**src/rtl/feedback_stream_pkg.sv**
```systemverilog
// Shared types for the run-length monitor that compresses the feedback NAND arrow output stream.
package feedback_stream_pkg;

   localparam int DEFAULT_LEN_W = 8;

   typedef enum logic {
      IDLE = 1'b0,
      RUN  = 1'b1
   } run_state_e;

   typedef struct packed {
      logic                     value;
      logic [DEFAULT_LEN_W-1:0] length;
   } run_record_t;

endpackage

```
**src/rtl/run_fifo.sv**
```systemverilog
// Small synchronous FIFO with a registered head entry; pointers carry an extra wrap bit.
module run_fifo #(
   parameter int DEPTH = 2,
   parameter int WIDTH = 9
) (
   input  logic             clk,
   input  logic             rst,
   input  logic             push,
   input  logic [WIDTH-1:0] push_data,
   input  logic             pop,
   output logic             full,
   output logic             empty,
   output logic [WIDTH-1:0] head
);

   localparam int AW = $clog2(DEPTH);

   logic [WIDTH-1:0] mem [DEPTH];
   logic [AW:0]      wr_ptr_reg;
   logic [AW:0]      rd_ptr_reg;
   logic [AW:0]      wr_ptr_next;
   logic [AW:0]      rd_ptr_next;
   logic [WIDTH-1:0] head_reg;
   logic [WIDTH-1:0] head_next;
   logic             push_ok;
   logic             pop_ok;

   assign empty   = (wr_ptr_reg == rd_ptr_reg);
   assign full    = (wr_ptr_reg[AW] != rd_ptr_reg[AW]) &&
                    (wr_ptr_reg[AW-1:0] == rd_ptr_reg[AW-1:0]);
   assign pop_ok  = pop & ~empty;
   // A full FIFO still accepts a push when the head leaves on the same edge.
   assign push_ok = push & (~full | pop_ok);
   assign head    = head_reg;

   assign wr_ptr_next = wr_ptr_reg + {{AW{1'b0}}, push_ok};
   assign rd_ptr_next = rd_ptr_reg + {{AW{1'b0}}, pop_ok};

   // The next head is either the entry being written this edge or one already stored.
   always_comb begin
      head_next = head_reg;
      if (rd_ptr_next != wr_ptr_next) begin
         if (rd_ptr_next == wr_ptr_reg)
            head_next = push_data;
         else
            head_next = mem[rd_ptr_next[AW-1:0]];
      end
   end

   always_ff @(posedge clk) begin
      if (push_ok)
         mem[wr_ptr_reg[AW-1:0]] <= push_data;
   end

   always_ff @(posedge clk or posedge rst) begin
      if (rst) begin
         wr_ptr_reg <= '0;
         rd_ptr_reg <= '0;
         head_reg   <= '0;
      end else begin
         wr_ptr_reg <= wr_ptr_next;
         rd_ptr_reg <= rd_ptr_next;
         head_reg   <= head_next;
      end
   end

endmodule

```
**src/rtl/run_length_monitor.sv**
```systemverilog
// Compresses a 1-bit stream into (value, length) run records and offers them on a valid/ready port.
module run_length_monitor
   import feedback_stream_pkg::*;
#(
   parameter int LEN_W = DEFAULT_LEN_W,
   parameter int DEPTH = 2
) (
   input  logic             clk,
   input  logic             rst,
   input  logic             input1,
   input  logic             flush,
   output logic             run_value,
   output logic [LEN_W-1:0] run_length,
   output logic             run_valid,
   input  logic             run_ready,
   output logic             overflow
);

   localparam logic [LEN_W-1:0] MAX_LEN = '1;

   run_state_e       state_reg;
   logic             cur_value_reg;
   logic [LEN_W-1:0] cur_len_reg;
   logic             overflow_reg;
   logic             close_run;
   logic             push;
   logic             pop;
   logic             fifo_full;
   logic             fifo_empty;
   logic [LEN_W:0]   fifo_head;

   // Saturation closes the run so the counter never wraps to a zero-length record.
   assign close_run = flush | (input1 != cur_value_reg) | (cur_len_reg == MAX_LEN);
   assign push      = (state_reg == RUN) & close_run;
   assign run_valid = ~fifo_empty;
   assign pop       = run_valid & run_ready;

   always_ff @(posedge clk or posedge rst) begin
      if (rst) begin
         state_reg     <= IDLE;
         cur_value_reg <= 1'b0;
         cur_len_reg   <= '0;
         overflow_reg  <= 1'b0;
      end else begin
         case (state_reg)
            IDLE: begin
               state_reg     <= RUN;
               cur_value_reg <= input1;
               cur_len_reg   <= {{(LEN_W-1){1'b0}}, 1'b1};
            end
            RUN: begin
               if (close_run) begin
                  cur_value_reg <= input1;
                  cur_len_reg   <= {{(LEN_W-1){1'b0}}, 1'b1};
               end else begin
                  cur_len_reg   <= cur_len_reg + {{(LEN_W-1){1'b0}}, 1'b1};
               end
            end
            default: state_reg <= IDLE;
         endcase
         if (push & fifo_full & ~pop)
            overflow_reg <= 1'b1;
      end
   end

   run_fifo #(
      .DEPTH (DEPTH),
      .WIDTH (LEN_W + 1)
   ) u_fifo (
      .clk       (clk),
      .rst       (rst),
      .push      (push),
      .push_data ({cur_value_reg, cur_len_reg}),
      .pop       (pop),
      .full      (fifo_full),
      .empty     (fifo_empty),
      .head      (fifo_head)
   );

   assign run_value  = fifo_head[LEN_W];
   assign run_length = fifo_head[LEN_W-1:0];
   assign overflow   = overflow_reg;

endmodule
```
**config.mk**
```make
export PLATFORM = asap7
export DESIGN_NAME = run_length_monitor
export DESIGN_NICKNAME = d
export VERILOG_FILES = /design/src/rtl/feedback_stream_pkg.sv /design/src/rtl/run_fifo.sv /design/src/rtl/run_length_monitor.sv
export SDC_FILE = /design/constraint.sdc
export NUM_CORES = 1
export LEC_CHECK = 0
export BUFFER_PORTS_ARGS = -buffer_cell BUFx2_ASAP7_75t_R
export CORE_ASPECT_RATIO = 0.8
export CORE_MARGIN = 1
export CORE_UTILIZATION = 25
export CORNER = TC
export DETAILED_ROUTE_END_ITERATION = 10
export MAX_ROUTING_LAYER = M5
export PLACE_DENSITY = 0.49
export SLEW_MARGIN = 5
export SYNTH_ARGS = -nofsm -noshare
export SYNTH_HDL_FRONTEND = slang
export SYNTH_HIERARCHICAL = 1
export SYNTH_MINIMUM_KEEP_SIZE = 0
export SYNTH_SLANG_ARGS = --single-unit
export TNS_END_PERCENT = 1
```
**constraint.sdc**
```tcl
# times in ps, capacitances in fF
create_clock -name clk -period 590 [get_ports clk]
set_input_delay 29.5 -clock clk [delete_from_list [all_inputs] [get_ports clk]]
set_output_delay 29.5 -clock clk [all_outputs]
set_load 2 [all_outputs]
```
**asap7_excerpts/config.mk**
```make
# From asap7/config.mk (excerpt)
# The design's config.mk overrides what is set with ?=.
export DONT_USE_CELLS          = *x1p*_ASAP7* *xp*_ASAP7*
export DONT_USE_CELLS          += SDF* ICG*
export PLACE_DENSITY ?= 0.60
export MIN_ROUTING_LAYER       ?= M2
export MIN_CLK_ROUTING_LAYER   ?= M4
export MAX_ROUTING_LAYER       ?= M7
```
**asap7_excerpts/tech.lef**
```lef
# From asap7/lef/asap7_tech_1x_201209.lef (excerpt)
LAYER M1
  TYPE ROUTING ;
  DIRECTION VERTICAL ;
  PITCH 0.036 ;
  WIDTH 0.018 ;
END M1
LAYER M2
  TYPE ROUTING ;
  DIRECTION HORIZONTAL ;
  WIDTH 0.018 ;
  PITCH 0.045 0.036 ;
END M2
LAYER M3
  TYPE ROUTING ;
  DIRECTION VERTICAL ;
  PITCH 0.036 ;
  WIDTH 0.018 ;
END M3
LAYER M4
  TYPE ROUTING ;
  DIRECTION HORIZONTAL ;
  PITCH 0.048 ;
  WIDTH 0.024 ;
END M4
LAYER M5
  TYPE ROUTING ;
  DIRECTION VERTICAL ;
  PITCH 0.048 ;
  WIDTH 0.024 ;
END M5
LAYER M6
  TYPE ROUTING ;
  DIRECTION HORIZONTAL ;
  PITCH 0.064 ;
  WIDTH 0.032 ;
END M6
LAYER M7
  TYPE ROUTING ;
  DIRECTION VERTICAL ;
  PITCH 0.064 ;
  WIDTH 0.032 ;
  TYPE ROUTING ;
  DIRECTION VERTICAL ;
END M7
# From asap7/lef/asap7sc7p5t_28_R_1x_220121a.lef (excerpt)
SITE asap7sc7p5t
  CLASS CORE ;
  SIZE 0.054 BY 0.270 ;
END asap7sc7p5t
```
**asap7_excerpts/setRC.tcl**
```tcl
# From asap7/setRC.tcl (excerpt)
# kohm/um and fF/um, for estimates until the routed wires are extracted.
set_layer_rc -layer M2 -resistance 4.62311E-02 -capacitance 1.84542E-01
set_layer_rc -layer M3 -resistance 3.63251E-02 -capacitance 1.53955E-01
set_layer_rc -layer M4 -resistance 2.03083E-02 -capacitance 1.89434E-01
set_layer_rc -layer M5 -resistance 1.93005E-02 -capacitance 1.71593E-01
set_layer_rc -layer M6 -resistance 1.18619E-02 -capacitance 1.76146E-01
set_layer_rc -layer M7 -resistance 1.25311E-02 -capacitance 1.47030E-01
set_wire_rc -signal -resistance 3.23151E-02 -capacitance 1.73323E-01
set_wire_rc -clock -resistance 5.13971E-02 -capacitance 1.44549E-01
```
**asap7_excerpts/cells.lib**
```liberty
/* An excerpt, not the whole library; the values are those that the flow read. Cells: for some kinds
   of gate, the type with the most instances after synthesis of the first run. Some cells of the
   worst setup path after layout of the first run are included. Some of that path's arcs have their
   delay table, with only the index points near the path's slews and loads. Where several tables fit
   an arc's edges, the slowest sets its delay; tables that set no delay on this path are left out.
   Further tables are examples, with their first few index points only. All files have the units and
   conditions of the first. Other cells, attributes and tables are omitted. */
/* asap7/lib/NLDM/asap7sc7p5t_AO_RVT_TT_nldm_211120.lib.gz */
library (asap7sc7p5t_AO_RVT_TT_nldm_211120) {
  delay_model : table_lookup;
  capacitive_load_unit (1,ff);
  leakage_power_unit : "1pW";
  time_unit : "1ps";
  voltage_unit : "1V";
  input_threshold_pct_fall : 50;
  input_threshold_pct_rise : 50;
  nom_temperature : 25;
  nom_voltage : 0.7;
  output_threshold_pct_fall : 50;
  output_threshold_pct_rise : 50;
  slew_lower_threshold_pct_fall : 10;
  slew_lower_threshold_pct_rise : 10;
  slew_upper_threshold_pct_fall : 90;
  slew_upper_threshold_pct_rise : 90;
  operating_conditions (PVT_0P7V_25C) {
    process : 1;
    temperature : 25;
    voltage : 0.7;
  }
  lu_table_template (delay_template_7x7_x1) {
    variable_1 : input_net_transition;
    variable_2 : total_output_net_capacitance;
  }
  cell (AO32x1_ASAP7_75t_R) {
    area : 0.11664;
    pin (Y) {
      direction : output;
      function : "(A1 * A2 * A3) + (B1 * B2)";
      timing () {
        related_pin : "B1";
        timing_sense : positive_unate;
        timing_type : combinational;
        when : "(A1 * A2 * !A3 * B2)";
        cell_fall (delay_template_7x7_x1) {
          index_1 ("5, 10");
          index_2 ("0.72, 1.44");
          values ( \
            "28.1341, 31.5512", \
            "29.5465, 33.0748" \
          );
        }
      }
    }
    pin (A1) {
      direction : input;
      capacitance : 0.502399;
    }
    pin (A2) {
      direction : input;
      capacitance : 0.416872;
    }
    pin (A3) {
      direction : input;
      capacitance : 0.465327;
    }
    pin (B1) {
      direction : input;
      capacitance : 0.443051;
    }
    pin (B2) {
      direction : input;
      capacitance : 0.401133;
    }
  }
}
/* asap7/lib/NLDM/asap7sc7p5t_INVBUF_RVT_TT_nldm_220122.lib.gz */
library (asap7sc7p5t_INVBUF_RVT_TT_nldm_211120) {
  lu_table_template (delay_template_7x7_x1) {
    variable_1 : input_net_transition;
    variable_2 : total_output_net_capacitance;
  }
  cell (BUFx3_ASAP7_75t_R) {
    area : 0.08748;
    pin (Y) {
      direction : output;
      function : "A";
      timing () {
        related_pin : "A";
        timing_sense : positive_unate;
        timing_type : combinational;
        cell_rise (delay_template_7x7_x1) {
          index_1 ("40, 80");
          index_2 ("23.04, 46.08");
          values ( \
            "55.5787, 85.9752", \
            "62.842, 93.3083" \
          );
        }
      }
    }
    pin (A) {
      direction : input;
      capacitance : 0.62959;
    }
  }
  cell (INVx1_ASAP7_75t_R) {
    area : 0.04374;
    leakage_power () {
      value : 51.1588;
    }
    pin (Y) {
      direction : output;
      function : "!A";
      timing () {
        related_pin : "A";
        timing_sense : negative_unate;
        timing_type : combinational;
        cell_rise (delay_template_7x7_x1) {
          index_1 ("5, 10");
          index_2 ("0.72, 1.44, 2.88");
          values ( \
            "6.90715, 9.84125, 15.5755", \
            "8.69936, 11.6159, 17.3129" \
          );
        }
      }
    }
    pin (A) {
      direction : input;
      capacitance : 0.619928;
    }
  }
}
/* asap7/lib/NLDM/asap7sc7p5t_OA_RVT_TT_nldm_211120.lib.gz */
library (asap7sc7p5t_OA_RVT_TT_nldm_211120) {
  power_lut_template (power_template_7x7_x1) {
    variable_1 : input_transition_time;
    variable_2 : total_output_net_capacitance;
  }
  cell (OA21x2_ASAP7_75t_R) {
    area : 0.10206;
    leakage_power () {
      value : 177.822;
    }
    pin (Y) {
      direction : output;
      function : "(A1 * B) + (A2 * B)";
      internal_power () {
        related_pin : "B";
        when : "(!A1 * A2)";
        rise_power (power_template_7x7_x1) {
          index_1 ("5, 10, 20");
          index_2 ("1.44, 2.88, 5.76");
          values ( \
            "0.171632, 0.179926, 0.188341", \
            "0.167973, 0.176017, 0.184647", \
            "0.163838, 0.167562, 0.176935" \
          );
        }
      }
    }
    pin (A1) {
      direction : input;
      capacitance : 0.554684;
    }
    pin (A2) {
      direction : input;
      capacitance : 0.584891;
    }
    pin (B) {
      direction : input;
      capacitance : 0.572654;
    }
  }
}
/* asap7/lib/NLDM/asap7sc7p5t_SEQ_RVT_TT_nldm_220123.lib */
library (asap7sc7p5t_SEQ_RVT_TT_nldm_220123) {
  lu_table_template (delay_template_7x7) {
    variable_1 : input_net_transition;
    variable_2 : total_output_net_capacitance;
  }
  power_lut_template (passive_power_template_7x1) {
    variable_1 : input_transition_time;
  }
  cell (DFFASRHQNx1_ASAP7_75t_R) {
    area : 0.37908;
    leakage_power () {
      value : 288.555;
    }
    pin (QN) {
      direction : output;
      function : "IQN";
      timing () {
        related_pin : "CLK";
        timing_sense : non_unate;
        timing_type : rising_edge;
        cell_rise (delay_template_7x7) {
          index_1 ("20, 40");
          index_2 ("2.88, 5.76, 11.52");
          values ( \
            "70.0939, 84.197, 108.496", \
            "75.668, 89.7751, 114.05" \
          );
        }
      }
    }
    pin (CLK) {
      direction : input;
      capacitance : 0.462899;
      internal_power () {
        when : "(!D * !RESETN * !SETN * !QN)";
        rise_power (passive_power_template_7x1) {
          index_1 ("5, 10");
          values ( \
            "0.267014, 0.264108" \
          );
        }
      }
    }
    pin (D) {
      direction : input;
      capacitance : 0.561679;
    }
    pin (RESETN) {
      direction : input;
      capacitance : 0.73979;
    }
    pin (SETN) {
      direction : input;
      capacitance : 1.07945;
    }
    ff (IQN,IQNN) {
      clear : "!SETN";
      clocked_on : "CLK";
      next_state : "!D";
      preset : "!RESETN";
    }
  }
}
/* asap7/lib/NLDM/asap7sc7p5t_SIMPLE_RVT_TT_nldm_211120.lib.gz */
library (asap7sc7p5t_SIMPLE_RVT_TT_nldm_211120) {
  cell (NAND2x1_ASAP7_75t_R) {
    area : 0.08748;
    leakage_power () {
      value : 91.2355;
    }
    pin (Y) {
      direction : output;
      function : "(!A) + (!B)";
    }
    pin (A) {
      direction : input;
      capacitance : 0.990183;
    }
    pin (B) {
      direction : input;
      capacitance : 0.990331;
    }
  }
}
```
Cells and area after synthesis of the first run, for the excerpt's cell types
- instances and area (cell ; number ; total area (um^2)):
    OA21x2 ; 40 ; 4.082
    NAND2x1 ; 40 ; 3.499
    INVx1 ; 34 ; 1.487
    DFFASRHQNx1 ; 24 ; 9.098
    AO32x1 ; 16 ; 1.866
    BUFx3 ; 4 ; 0.350
    other types (31) ; 162 ; 20.310
    total ; 320 ; 40.693

Worst setup path after layout of the first run, arc by arc
With extracted wires. A load is pins plus wire; the timer also models wire resistance, so a delay can differ from the table's value at that load.
- path kind: register -> register
- clock arrival at the launching flip-flop: 56.8 ps
- arcs (cell ; arc ; transitions ; input wire delay (ps) ; input transition (ps) ; fanout ; output load (fF) ; arc delay (ps)):
    DFFASRHQNx1 ; CLK -> QN ; rise -> rise ; 0.0 ; 25.2 ; 12 ; 11.13 ; 107.0
    XNOR2x2 ; B -> Y ; rise -> fall ; 2.5 ; 113.6 ; 3 ; 2.54 ; 53.8
    AND2x2 ; B -> Y ; fall -> fall ; 0.2 ; 17.6 ; 1 ; 0.64 ; 21.8
    INVx1 ; A -> Y ; fall -> rise ; 0.0 ; 8.9 ; 3 ; 2.31 ; 14.6
    AND2x2 ; A -> Y ; rise -> rise ; 0.1 ; 23.4 ; 10 ; 9.27 ; 40.5
    BUFx3 ; A -> Y ; rise -> rise ; 0.3 ; 47.4 ; 31 ; 28.52 ; 57.5
    NOR2x1 ; B -> Y ; rise -> fall ; 12.0 ; 102.7 ; 2 ; 1.32 ; 27.4
    AO21x1 ; B -> Y ; fall -> fall ; 0.0 ; 29.7 ; 1 ; 0.52 ; 25.9
    AO32x1 ; B1 -> Y ; fall -> fall ; 0.0 ; 8.8 ; 1 ; 0.77 ; 29.4
    OR4x1 ; A -> Y ; fall -> fall ; 0.1 ; 12.2 ; 1 ; 1.54 ; 37.5
    OA21x2 ; A2 -> Y ; fall -> fall ; 0.2 ; 20.1 ; 1 ; 0.71 ; 26.5
- arrival time: 514.2 ps
- data required time: 643.8 ps
- path slack: 129.6 ps

==> results of run 1 <==
-- through the flow --
stage                     power [mW]   util  setup slack, ps
after floorplan                0.562      -              172
after global placement         0.602  0.279              135
after detailed placement       0.603  0.279              134
after CTS                      0.657  0.286              128
after global routing           0.683  0.286              116
final                          0.655  0.286              130
-- cells by family after synthesis --
group / after synthesis
AO/OA/AOI/OAI: 92
XOR/XNOR: 10
buffers and inverters: 54
flip-flops: 42
other: 2
AND/OR/NAND/NOR: 120
-- worst min-delay path, delay by kind of cell --
kind / cells / cell delay, ps
buf+inv: 3 / 51
-- power by group through the flow --
stage          combinational [mW]  clock (mW)  sequential [mW]
2_1_floorplan               0.395           0            0.167
3_3_place_gp                0.428           0            0.174
3_5_place_dp                0.429           0            0.174
4_1_cts                     0.431      0.0559            0.171
5_1_grt                     0.452      0.0583            0.173
6_report                    0.430      0.0541            0.170
-- repair_timing --
action	in CTS	in global routing
hold buffers	3	0
endpoints found under the hold margin	25	0
gates resized for setup	0	0
-- synth_stat cells, drive strengths merged (4+ instances only) --
cell | instances | area [sq um]
OA31 | 4 | 0.875
XOR2 | 4 | 0.642
OR2 | 7 | 0.612
DFFHQN | 18 | 5.25
OR3 | 12 | 1.05
INV | 37 | 1.69
OR4 | 6 | 0.627
XNOR2 | 6 | 0.977
OA21 | 40 | 4.08
AND2 | 19 | 1.78
AO21 | 15 | 1.31
AND4 | 4 | 0.408
NAND2 | 41 | 3.65
BUF | 17 | 1.52
AO32 | 16 | 1.87
NOR2 | 12 | 1.11
OA211 | 7 | 0.816
AND3 | 16 | 1.40
DFFASRHQN | 24 | 9.10
-- cell type report --
class / count / area [sq um]
multi-input cells: 222 / 23.1
well taps: 82 / 2.39
flip-flops and latches: 42 / 14.3
inverters: 37 / 1.69
clock inverters: 1 / 0.102
clock buffers: 7 / 0.787
repair buffers: 21 / 1.57
fillers: 758 / 112
tie cells: 25 / 1.09
-- metal layers --
| layer | global-route usage | vias up | part of all wire |
|---|---|---|---|
| M1 | - | 1140 | - |
| M2 | 0.129 | 1607 | 0.48 |
| M3 | 0.0864 | 134 | 0.45 |
| M4 | 0.0152 | 9 | 0.064 |
| M5 | 0.00776 | 0 | 0.0094 |
| M6 | - | 0 | 0 |
| M7 | - | - | 0 |
-- worst paths after layout --
kind,startpoint,end,slack (ps)
worst max-delay path,u_fifo/rd_ptr_reg[0],u_fifo/head[3],130
worst min-delay path,input1,cur_value_reg,6
worst max register to register,u_fifo/rd_ptr_reg[0],u_fifo/head[3],130
worst min register to register,overflow,overflow,56
max in group asynchronous,rst,u_fifo/head[3],550
min in group asynchronous,rst,state_reg,8
-- cell usage in the layout (no fill, tap or decap), types with 2 or more instances in the layout --
cell	synthesis	routed
AND2x2_ASAP7_75t_R	17	17
AND2x4_ASAP7_75t_R	2	2
AND3x1_ASAP7_75t_R	16	16
AND4x1_ASAP7_75t_R	4	4
AO21x1_ASAP7_75t_R	15	15
AO32x1_ASAP7_75t_R	16	16
BUFx2_ASAP7_75t_R	10	19
BUFx3_ASAP7_75t_R	4	3
BUFx4_ASAP7_75t_R	0	5
DFFASRHQNx1_ASAP7_75t_R	24	24
DFFHQNx1_ASAP7_75t_R	18	18
INVx1_ASAP7_75t_R	34	34
INVx2_ASAP7_75t_R	2	2
NAND2x1_ASAP7_75t_R	40	40
NOR2x1_ASAP7_75t_R	11	11
OA211x2_ASAP7_75t_R	7	7
OA21x2_ASAP7_75t_R	40	40
OA31x2_ASAP7_75t_R	4	4
OAI21x1_ASAP7_75t_R	3	3
OAI22x1_ASAP7_75t_R	3	3
OR2x2_ASAP7_75t_R	7	7
OR3x1_ASAP7_75t_R	12	12
OR4x1_ASAP7_75t_R	5	5
OR5x1_ASAP7_75t_R	2	2
TIEHIx1_ASAP7_75t_R	2	25
XNOR2x2_ASAP7_75t_R	5	5
XOR2x2_ASAP7_75t_R	4	4
==> summary.txt, run 1 <==
run status = complete, no violations
final hold violation count = 0
max-slew violation total from the final report = 0
count of antenna diodes in the layout = 0
largest family of logic cells by synthesized area = simple AND/OR/NAND/NOR gates
final weighted congestion in routability-driven placement = 0.588
CP Launch Type = flop
number of nets in the final layout = 359
main flop type after synthesis = DFFASRHQNx1_ASAP7_75t_R
number of remaining DRC errors = 0
via count of the first global-routing pass = 2587
final sum of negative setup slack = 0 ps
wire length of the first global-routing pass = 1340 microns
boundary pin count = 16
post-detailed-routing wire length = 855 microns
M3 wirelength from detailed routing = 382 microns
setup repair after global routing missed its margin = false
Min Hold Slack = 6.05 ps
Critical Path Most Common Cell = AND2x2_ASAP7_75t_R
cell count of the worst hold path = 3
syn avg cell area = 0.127 sq um
Critical-path top delay cell = DFFASRHQNx1_ASAP7_75t_R
Routed Antenna Nets = 0
maximum count of clock buffers along a single path = 2
P_sw = 281 uW
ratio of final minimum period to clock period = 0.780
count of non-filler cells in the finished layout = 437
Max-Slew Margin vs Limit = 0.476
Port Buffers = 15
Static Leakage = 32.3 nW
Syn Std Cell Area = 40.7 sq um
number of max-capacitance violations reported = 0
total of flip-flops plus latches after synthesis = 42
Bufs and invs on worst path = 2
placed cells = 426
proportion of power drawn by combinational gates = 0.657
M4 wire length = 55 microns
Avg WL per Cell = 1.96 microns
required time reported for the critical path endpoint = 644 ps
worst reg-to-reg path cell count = 10
width of the chip = 16.3 microns
startpoint-to-endpoint class of the critical path = flop to flop
share of the synthesized area in compound gates (AO/OA/AOI/OAI) = 0.256
overall routing resource usage = 0.0634
total overflow reported by the global router = 0
standard-cell rows = 41
XOR/XNOR share of the synthesized area = 0.0398
clk root buf = BUFx4_ASAP7_75t_R
Floorplan Core Area = 157 sq um
number of flip-flops under the largest register name = 18
cell area after placement = 43.9 sq um
critical path capture point type = flop
Least-Margin Pin Slew = 168 ps
number of buffers added by the clock tree synthesis step = 5
Critical Path AT = 514 ps
number of distinct library cells after synthesis = 37
largest stage delay on the critical path = 107 ps
maximum number of pins on one net before global-route repair = 32
share of final-layout standard cells stronger than drive strength 1 = 0.344
simple-gate portion of the synthesized area = 0.271
Top Family by Delay on Critical Path = simple AND/OR/NAND/NOR gates
internal power summed over all cells = 374 uW
minimum clock period = 460 ps
via count = 2890
CP Depth = 10
insertion delay of the later-clocked pin in the worst-skew pair = 57 ps
Max FO, Critical Path = 31
Vert. Die Dim = 13.4 microns
clock tree skew after final layout = 3.02 ps
total iterations of the first detailed-routing run = 3
CTS sink cnt = 42
worst voltage drop across the vdd grid = 2.27 mV
path category of the worst min-delay check = input port to flop
TritonCTS clock tree = built
design area = 45.0 sq um
Clock H-tree levels = 2
Area Growth Syn to Fin = 10.7%
via-per-instance ratio = 6.61
share of synthesized registers carrying an async set or reset = 0.571
sequential share of power = 0.260
switching fraction of total power = 0.429
M2 routed wirelength after detailed routing = 408 microns
adder-cell share of the synthesized area = 0
total of endpoints with negative setup slack in the final report = 0
starting density of the core = 0.259
violation count after the first detailed-routing iteration = 74
count of buffers added by post-CTS timing repair for setup = 0
cells along the critical path = XNOR2x2 -> AND2x2 -> INVx1 -> AND2x2 -> BUFx3 -> NOR2x1 -> AO21x1 -> AO32x1 -> OR4x1 -> OA21x2
achievable frequency = 2170 MHz
count of yosys warnings during synthesis = 33
DP HPWL = 622 microns
Post-Synthesis Cells = 320
CTS clk-pin slew, worst paths = 25 ps
ratio of total power to cell area = 14500 nW/um^2
sequential element share of the synthesized area = 0.353
die area = 218 sq um
Clk pwr share = 0.083
Power figures use the tool's default switching activity.
==> run 2: changes to the inputs <==
==> constraint.sdc (replaced) <==
# times in ps, capacitances in fF
create_clock -name clk -period 431 [get_ports clk]
set_input_delay 21.55 -clock clk [delete_from_list [all_inputs] [get_ports clk]]
set_output_delay 21.55 -clock clk [all_outputs]
set_load 2 [all_outputs]
==> summary.txt, run 2 (synthesis results as in run 1) <==
worst reg2reg setup slack = 40 ps (-90 ps)
placed cells = 430 (+0.94%)
number of nets in the final layout = 364 (+1.4%)
critical path capture point type = flop
max-slew violation total from the final report = 0 (unchanged)
TritonCTS clock tree = built
total of endpoints with negative setup slack in the final report = 0 (unchanged)
proportion of power drawn by combinational gates = 0.672 (+0.015)
total iterations of the first detailed-routing run = 3 (unchanged)
multi-input gate area in the final layout = 23.1 sq um (unchanged)
via-per-instance ratio = 6.60 (-0.24%)
post-layout total power = 895 uW (+37%)
final hold violation count = 0 (unchanged)
worst voltage drop across the vdd grid = 4.03 mV (+77%)
via count = 2916 (+0.90%)
number of buffers added by the clock tree synthesis step = 5 (unchanged)
Bufs and invs on worst path = 2 (unchanged)
Final Core Density = 0.288 (+0.00167)
width of the chip = 16.3 microns (unchanged)
number of max-capacitance violations reported = 0 (unchanged)
Max-Slew Margin vs Limit = 0.638 (+0.162)
Port Buffers = 15 (unchanged)
standard-cell rows = 41 (unchanged)
Filler Cells Inserted = 740 (-2.4%)
internal power summed over all cells = 511 uW (+37%)
share of final-layout standard cells stronger than drive strength 1 = 0.353 (+0.00912)
ratio of total power to cell area = 19700 nW/um^2 (+36%)
overall routing resource usage = 0.0645 (+0.00104)
M4 wire length = 55 microns (unchanged)
count of antenna diodes in the layout = 0 (unchanged)
startpoint-to-endpoint class of the critical path = flop to flop
wire length of the first global-routing pass = 1370 microns (+1.9%)
CTS sink cnt = 42 (unchanged)
clk root buf = BUFx4_ASAP7_75t_R
die area = 218 sq um (unchanged)
post-detailed-routing wire length = 868 microns (+1.5%)
Static Leakage = 32.6 nW (+0.79%)
Routed Antenna Nets = 0 (unchanged)
largest stage delay on the critical path = 78 ps (-29 ps)
Avg WL per Cell = 1.96 microns (+0.37%)
achievable frequency = 2560 MHz (+18%)
switching fraction of total power = 0.429 (about the same)
final sum of negative setup slack = 0 ps (unchanged)
Min Hold Slack = 0.881 ps (-5.17 ps)
Floorplan Core Area = 157 sq um (unchanged)
insertion delay of the later-clocked pin in the worst-skew pair = 57 ps (about the same)
Vert. Die Dim = 13.4 microns (unchanged)
CP Launch Type = flop
maximum count of clock buffers along a single path = 2 (unchanged)
M3 wirelength from detailed routing = 380 microns (-0.52%)
violation count after the first detailed-routing iteration = 77 (+4.1%)
maximum number of pins on one net before global-route repair = 24 (-25%)
area occupied by registers = 14.3 sq um (unchanged)
M2 routed wirelength after detailed routing = 424 microns (+3.9%)
count of buffers added by post-CTS timing repair for setup = 0 (unchanged)
Clk pwr share = 0.072 (-0.011)
total overflow reported by the global router = 0 (unchanged)
Least-Margin Pin Slew = 116 ps (-51.8 ps)
cells along the critical path = XNOR2x1 -> AND2x2 -> INVx1 -> AND2x2 -> BUFx3 -> AND2x2 -> AO21x1 -> AO32x1 -> OR2x2 -> OA31x2
Critical-path top delay cell = DFFASRHQNx1_ASAP7_75t_R
number of flip-flops under the largest register name = 18 (unchanged)
setup repair after global routing missed its margin = false
sequential share of power = 0.256 (-0.004)
Critical Path AT = 433 ps (-81 ps)
number of remaining DRC errors = 0 (unchanged)
Clock H-tree levels = 2 (unchanged)
boundary pin count = 16 (unchanged)
Critical Path Most Common Cell = AND2x2_ASAP7_75t_R
minimum clock period = 391 ps (-69.1 ps)
via count of the first global-routing pass = 2625 (+1.5%)
Max FO, Critical Path = 23 (-26%)
leading cell types in the layout, fill and taps excluded = NAND2x1_ASAP7_75t_R (40), OA21x2_ASAP7_75t_R (40), INVx1_ASAP7_75t_R (34)
clock tree skew after final layout = 3.74 ps (+0.713 ps)
CTS clk-pin slew, worst paths = 25 ps (about the same)
P_sw = 384 uW (+36%)
DP HPWL = 625 microns (+0.60%)
ratio of final minimum period to clock period = 0.908 (+0.128)
run status = complete, no violations
final weighted congestion in routability-driven placement = 0.577 (-1.7%)
path category of the worst min-delay check = input port to async pin
Area Growth Syn to Fin = 11.3%
count of non-filler cells in the finished layout = 442 (+1.1%)
required time reported for the critical path endpoint = 473 ps (-171 ps)
starting density of the core = 0.259 (unchanged)
Top Family by Delay on Critical Path = simple AND/OR/NAND/NOR gates
run 2: layout make-up:
type | instances | share of cell area
clock inverter | 1 | 0.00161
inverter | 37 | 0.0373
tap | 82 | 0.0528
tie | 25 | 0.0241
timing repair buffer | 26 | 0.0441
multi-input combinational | 222 | 0.509
clock buffer | 7 | 0.0145
sequential | 42 | 0.317
run 2: stage by stage:
step | worst slack (ps) | area, sq um
after floorplan | 13.0 | 41.7
after global routing | 26.0 | 45.3
final | 39.7 | 45.3
after global placement | 51.3 | 44.3
after detailed placement | 48.4 | 44.3
after CTS | 42.9 | 45.3
run 2: power groups by stage:
stage	Combinational [mW]	Sequential [mW]	Clock, mW
after floorplan	0.540	0.229	0
after global placement	0.601	0.233	0
after detailed placement	0.601	0.233	0
after CTS	0.604	0.229	0.0668
after global routing	0.634	0.232	0.0704
final	0.602	0.229	0.0644
run 2: repair_timing:
item,in CTS,in global routing
endpoints found under the hold margin,25,0
hold buffers,4,0
gates resized for setup,0,0
run 2: path summary, 6_finish.rpt:
kind                            depth (start not counted)        endpoint                  from
worst max register to register                         10  u_fifo/head[2]  u_fifo/rd_ptr_reg[1]
max in group asynchronous                               3  u_fifo/head[5]                   rst
worst max-delay path                                   10  u_fifo/head[2]  u_fifo/rd_ptr_reg[1]
worst min register to register                          1        overflow              overflow
min in group clk                                        3        overflow             run_ready
worst min-delay path                                    3  cur_len_reg[6]                   rst
run 2: routing by layer:
layer	share of wire	global-route usage
M2	0.49	0.130
M3	0.44	0.0865
M4	0.063	0.0176
M5	0.0092	0.00889
M6	0	-
M7	0	-
run 2: worst reg2reg max path, stage by stage (launching register included):
cell and delay (ps):
DFFASRHQNx1_ASAP7_75t_R 78, XNOR2x1_ASAP7_75t_R 32, AND2x2_ASAP7_75t_R 24, INVx1_ASAP7_75t_R 14, AND2x2_ASAP7_75t_R 34, BUFx3_ASAP7_75t_R 46, AND2x2_ASAP7_75t_R 52, AO21x1_ASAP7_75t_R 24
AO32x1_ASAP7_75t_R 25, OR2x2_ASAP7_75t_R 22, OA31x2_ASAP7_75t_R 26
==> run 3: changes to the inputs <==
--- a/config.mk
+++ b/config.mk
@@ -12,7 +12,7 @@
 export CORNER = TC
 export DETAILED_ROUTE_END_ITERATION = 10
 export MAX_ROUTING_LAYER = M5
-export PLACE_DENSITY = 0.49
+export PLACE_DENSITY = 0.5
 export SLEW_MARGIN = 5
 export SYNTH_ARGS = -nofsm -noshare
 export SYNTH_HDL_FRONTEND = slang
==> constraint.sdc (replaced) <==
# times in ps, capacitances in fF
create_clock -name clk -period 320 [get_ports clk]
set_input_delay 16 -clock clk [delete_from_list [all_inputs] [get_ports clk]]
set_output_delay 16 -clock clk [all_outputs]
set_load 2 [all_outputs]
==> summary.txt, run 3 (synthesis results as in run 1) <==
run status = finished, violations left
violated checks = negative setup slack
starting density of the core = 0.259 (unchanged)
Final Core Density = 0.317 (+0.0284)
startpoint-to-endpoint class of the critical path = flop to flop
final sum of negative setup slack = -56.3 ps (-56.3 ps)
worst reg-to-reg path cell count = 8 (-2)
number of remaining DRC errors = 0 (unchanged)
reg-to-reg endpoint = u_fifo/head[0]
M3 Resource Use GR = 0.0879 (+0.00140)
Least-Margin Pin Slew = 125 ps (+8.74 ps)
share of final-layout standard cells stronger than drive strength 1 = 0.420 (+0.0672)
layer carrying the most global-route usage = M2
number of flip-flops under the largest register name = 18 (unchanged)
setup repair after global routing missed its margin = true
number of max-capacitance violations reported = 0 (unchanged)
CP Launch Type = flop
ratio of total power to cell area = 26600 nW/um^2 (+34%)
M4 routing resource usage after global routing = 0.0138 (-0.00380)
post-detailed-routing wire length = 894 microns (+3.0%)
Max FO, Critical Path = 6 (-74%)
maximum number of pins on one net before global-route repair = 25 (+4.2%)
total iterations of the first detailed-routing run = 4 (+1)
Clk pwr share = 0.064 (-0.008)
Area Growth Syn to Fin = 22.3%
number of buffers added by the clock tree synthesis step = 5 (unchanged)
total overflow reported by the global router = 0 (unchanged)
maximum count of clock buffers along a single path = 2 (unchanged)
width of the chip = 16.3 microns (unchanged)
insertion delay of the later-clocked pin in the worst-skew pair = 56 ps (about the same)
CTS sink cnt = 42 (unchanged)
Clock H-tree levels = 2 (unchanged)
Max-Slew Margin vs Limit = 0.611 (-0.0273)
Vert. Die Dim = 13.4 microns (unchanged)
count of antenna diodes in the layout = 0 (unchanged)
start of the worst register-to-register path = cur_len_reg[3]
violation count after the first detailed-routing iteration = 76 (-1.3%)
Static Leakage = 39.8 nW (+22%)
worst reg2reg setup slack = -9 ps (-49 ps)
wire length of the first global-routing pass = 1400 microns (+1.9%)
standard-cell rows = 41 (unchanged)
switching fraction of total power = 0.415 (-0.0145)
via count of the first global-routing pass = 2732 (+4.1%)
ratio of final minimum period to clock period = 1.03 (+0.121)
clk root buf = BUFx4_ASAP7_75t_R
Filler Cells Inserted = 756 (+2.2%)
area occupied by registers = 14.3 sq um (unchanged)
sequential share of power = 0.231 (-0.025)
GR Util M2 = 0.138 (+0.00791)
Critical Path AT = 370 ps (-63 ps)
Floorplan Core Area = 157 sq um (unchanged)
leading cell types in the layout, fill and taps excluded = NAND2x1_ASAP7_75t_R (40), OA21x2_ASAP7_75t_R (40), INVx1_ASAP7_75t_R (33), BUFx3_ASAP7_75t_R (33), TIEHIx1_ASAP7_75t_R (25)
path category of the worst min-delay check = input port to async pin
pre-CTS worst setup slack = -29.4 ps (-77.9 ps)
worst voltage drop across the vdd grid = 9.42 mV (+130%)
multi-input gate area in the final layout = 23.7 sq um (+2.7%)
Avg WL per Cell = 1.85 microns (-5.6%)
clock tree skew after final layout = 3.07 ps (-0.669 ps)
critical path capture point type = flop
post-layout total power = 1.32 mW (+48%)
max-slew violation total from the final report = 0 (unchanged)
boundary pin count = 16 (unchanged)
Routed Antenna Nets = 0 (unchanged)
die area = 218 sq um (unchanged)
placed cells = 458 (+6.5%)
proportion of power drawn by combinational gates = 0.705 (+0.033)
via count = 3025 (+3.7%)
CTS clk-pin slew, worst paths = 25 ps (about the same)
design area = 49.8 sq um (+9.8%)
cell area after placement = 47.3 sq um (+6.8%)
P_sw = 548 uW (+43%)
required time reported for the critical path endpoint = 361 ps (-112 ps)
DP HPWL = 647 microns (+3.4%)
count of non-filler cells in the finished layout = 482 (+9.0%)
final weighted congestion in routability-driven placement = 0.560 (-3.1%)
total of endpoints with negative setup slack in the final report = 9 (+9)
overall routing resource usage = 0.0654 (+0.000894)
Min Hold Slack = 2.35 ps (+1.47 ps)
number of nets in the final layout = 405 (+11%)
TritonCTS clock tree = built
internal power summed over all cells = 774 uW (+51%)
via-per-instance ratio = 6.28 (-4.9%)
Port Buffers = 15 (unchanged)
minimum clock period = 329 ps (-62.1 ps)
post-layout worst setup margin = -9.26 ps (-48.9 ps)
final hold violation count = 0 (unchanged)
achievable frequency = 3040 MHz (+19%)
[run 3: changes by cell type in the layout (fill, tap and decap cells not counted), sizes merged]
| cell | before | now |
|---|---|---|
| NOR2 | 12 | 13 |
| AND2 | 19 | 20 |
| OA211 | 7 | 8 |
| BUF | 33 | 70 |
[run 3: what timing repair did]
| item | CTS | global route |
|---|---|---|
| hold buffers | 6 | 0 |
| setup buffers | 4 | 4 |
| cloned | 2 | 1 |
| resized for setup | 3 | 2 |
| endpoints found under the setup margin | 19 | 22 |
| endpoints found under the hold margin | 26 | 0 |
| pin swaps | 5 | 9 |
[run 3: how the worst max path moves through the flow]
stage	start	end	slack [ps]	cells past startpoint
after global routing	cur_len_reg[2]	u_fifo/head[0]	-19	8
after floorplan	u_fifo/rd_ptr_reg[1]	u_fifo/head[0]	-53	10
after detailed placement	cur_len_reg[3]	u_fifo/head[1]	-29	8
final	cur_len_reg[3]	u_fifo/head[0]	-9	8
after CTS	u_fifo/rd_ptr_reg[0]	u_fifo/head[6]	-9	10
after global placement	cur_len_reg[2]	u_fifo/head[2]	-25	8
[run 3: worst max-delay path, cell delays in order (launching register included)]
cell                     delay [ps]
DFFASRHQNx1_ASAP7_75t_R          64
OR4x1_ASAP7_75t_R                45
OA211x2_ASAP7_75t_R              39
NOR2x2_ASAP7_75t_R               19
AND2x4_ASAP7_75t_R               23
AOI22x1_ASAP7_75t_R              10
OA211x2_ASAP7_75t_R              52
NOR2x2_ASAP7_75t_R               24
OA31x2_ASAP7_75t_R               34
[run 3: power groups by stage]
stage	logic (mW)	registers (mW)	clock network, mW
floorplan	0.753	0.309	0
finish	0.932	0.305	0.0842
CTS	0.923	0.306	0.0878
detailed placement	0.898	0.311	0
global placement	0.895	0.311	0
global route	0.980	0.310	0.0930
[run 3: layout make-up]
type                       count  area share
tie                           25      0.0220
tap                           82      0.0481
clock inverter                 1     0.00146
multi-input combinational    225       0.476
inverter                      37      0.0352
sequential                    42       0.288
timing repair buffer          64       0.117
clock buffer                   6      0.0126
[run 3: layer usage]
metal	vias up	wire length [microns]
M7	-	0
M6	0	0
M5	0	5
M4	11	50
M3	117	392
M2	1661	445
M1	1236	-
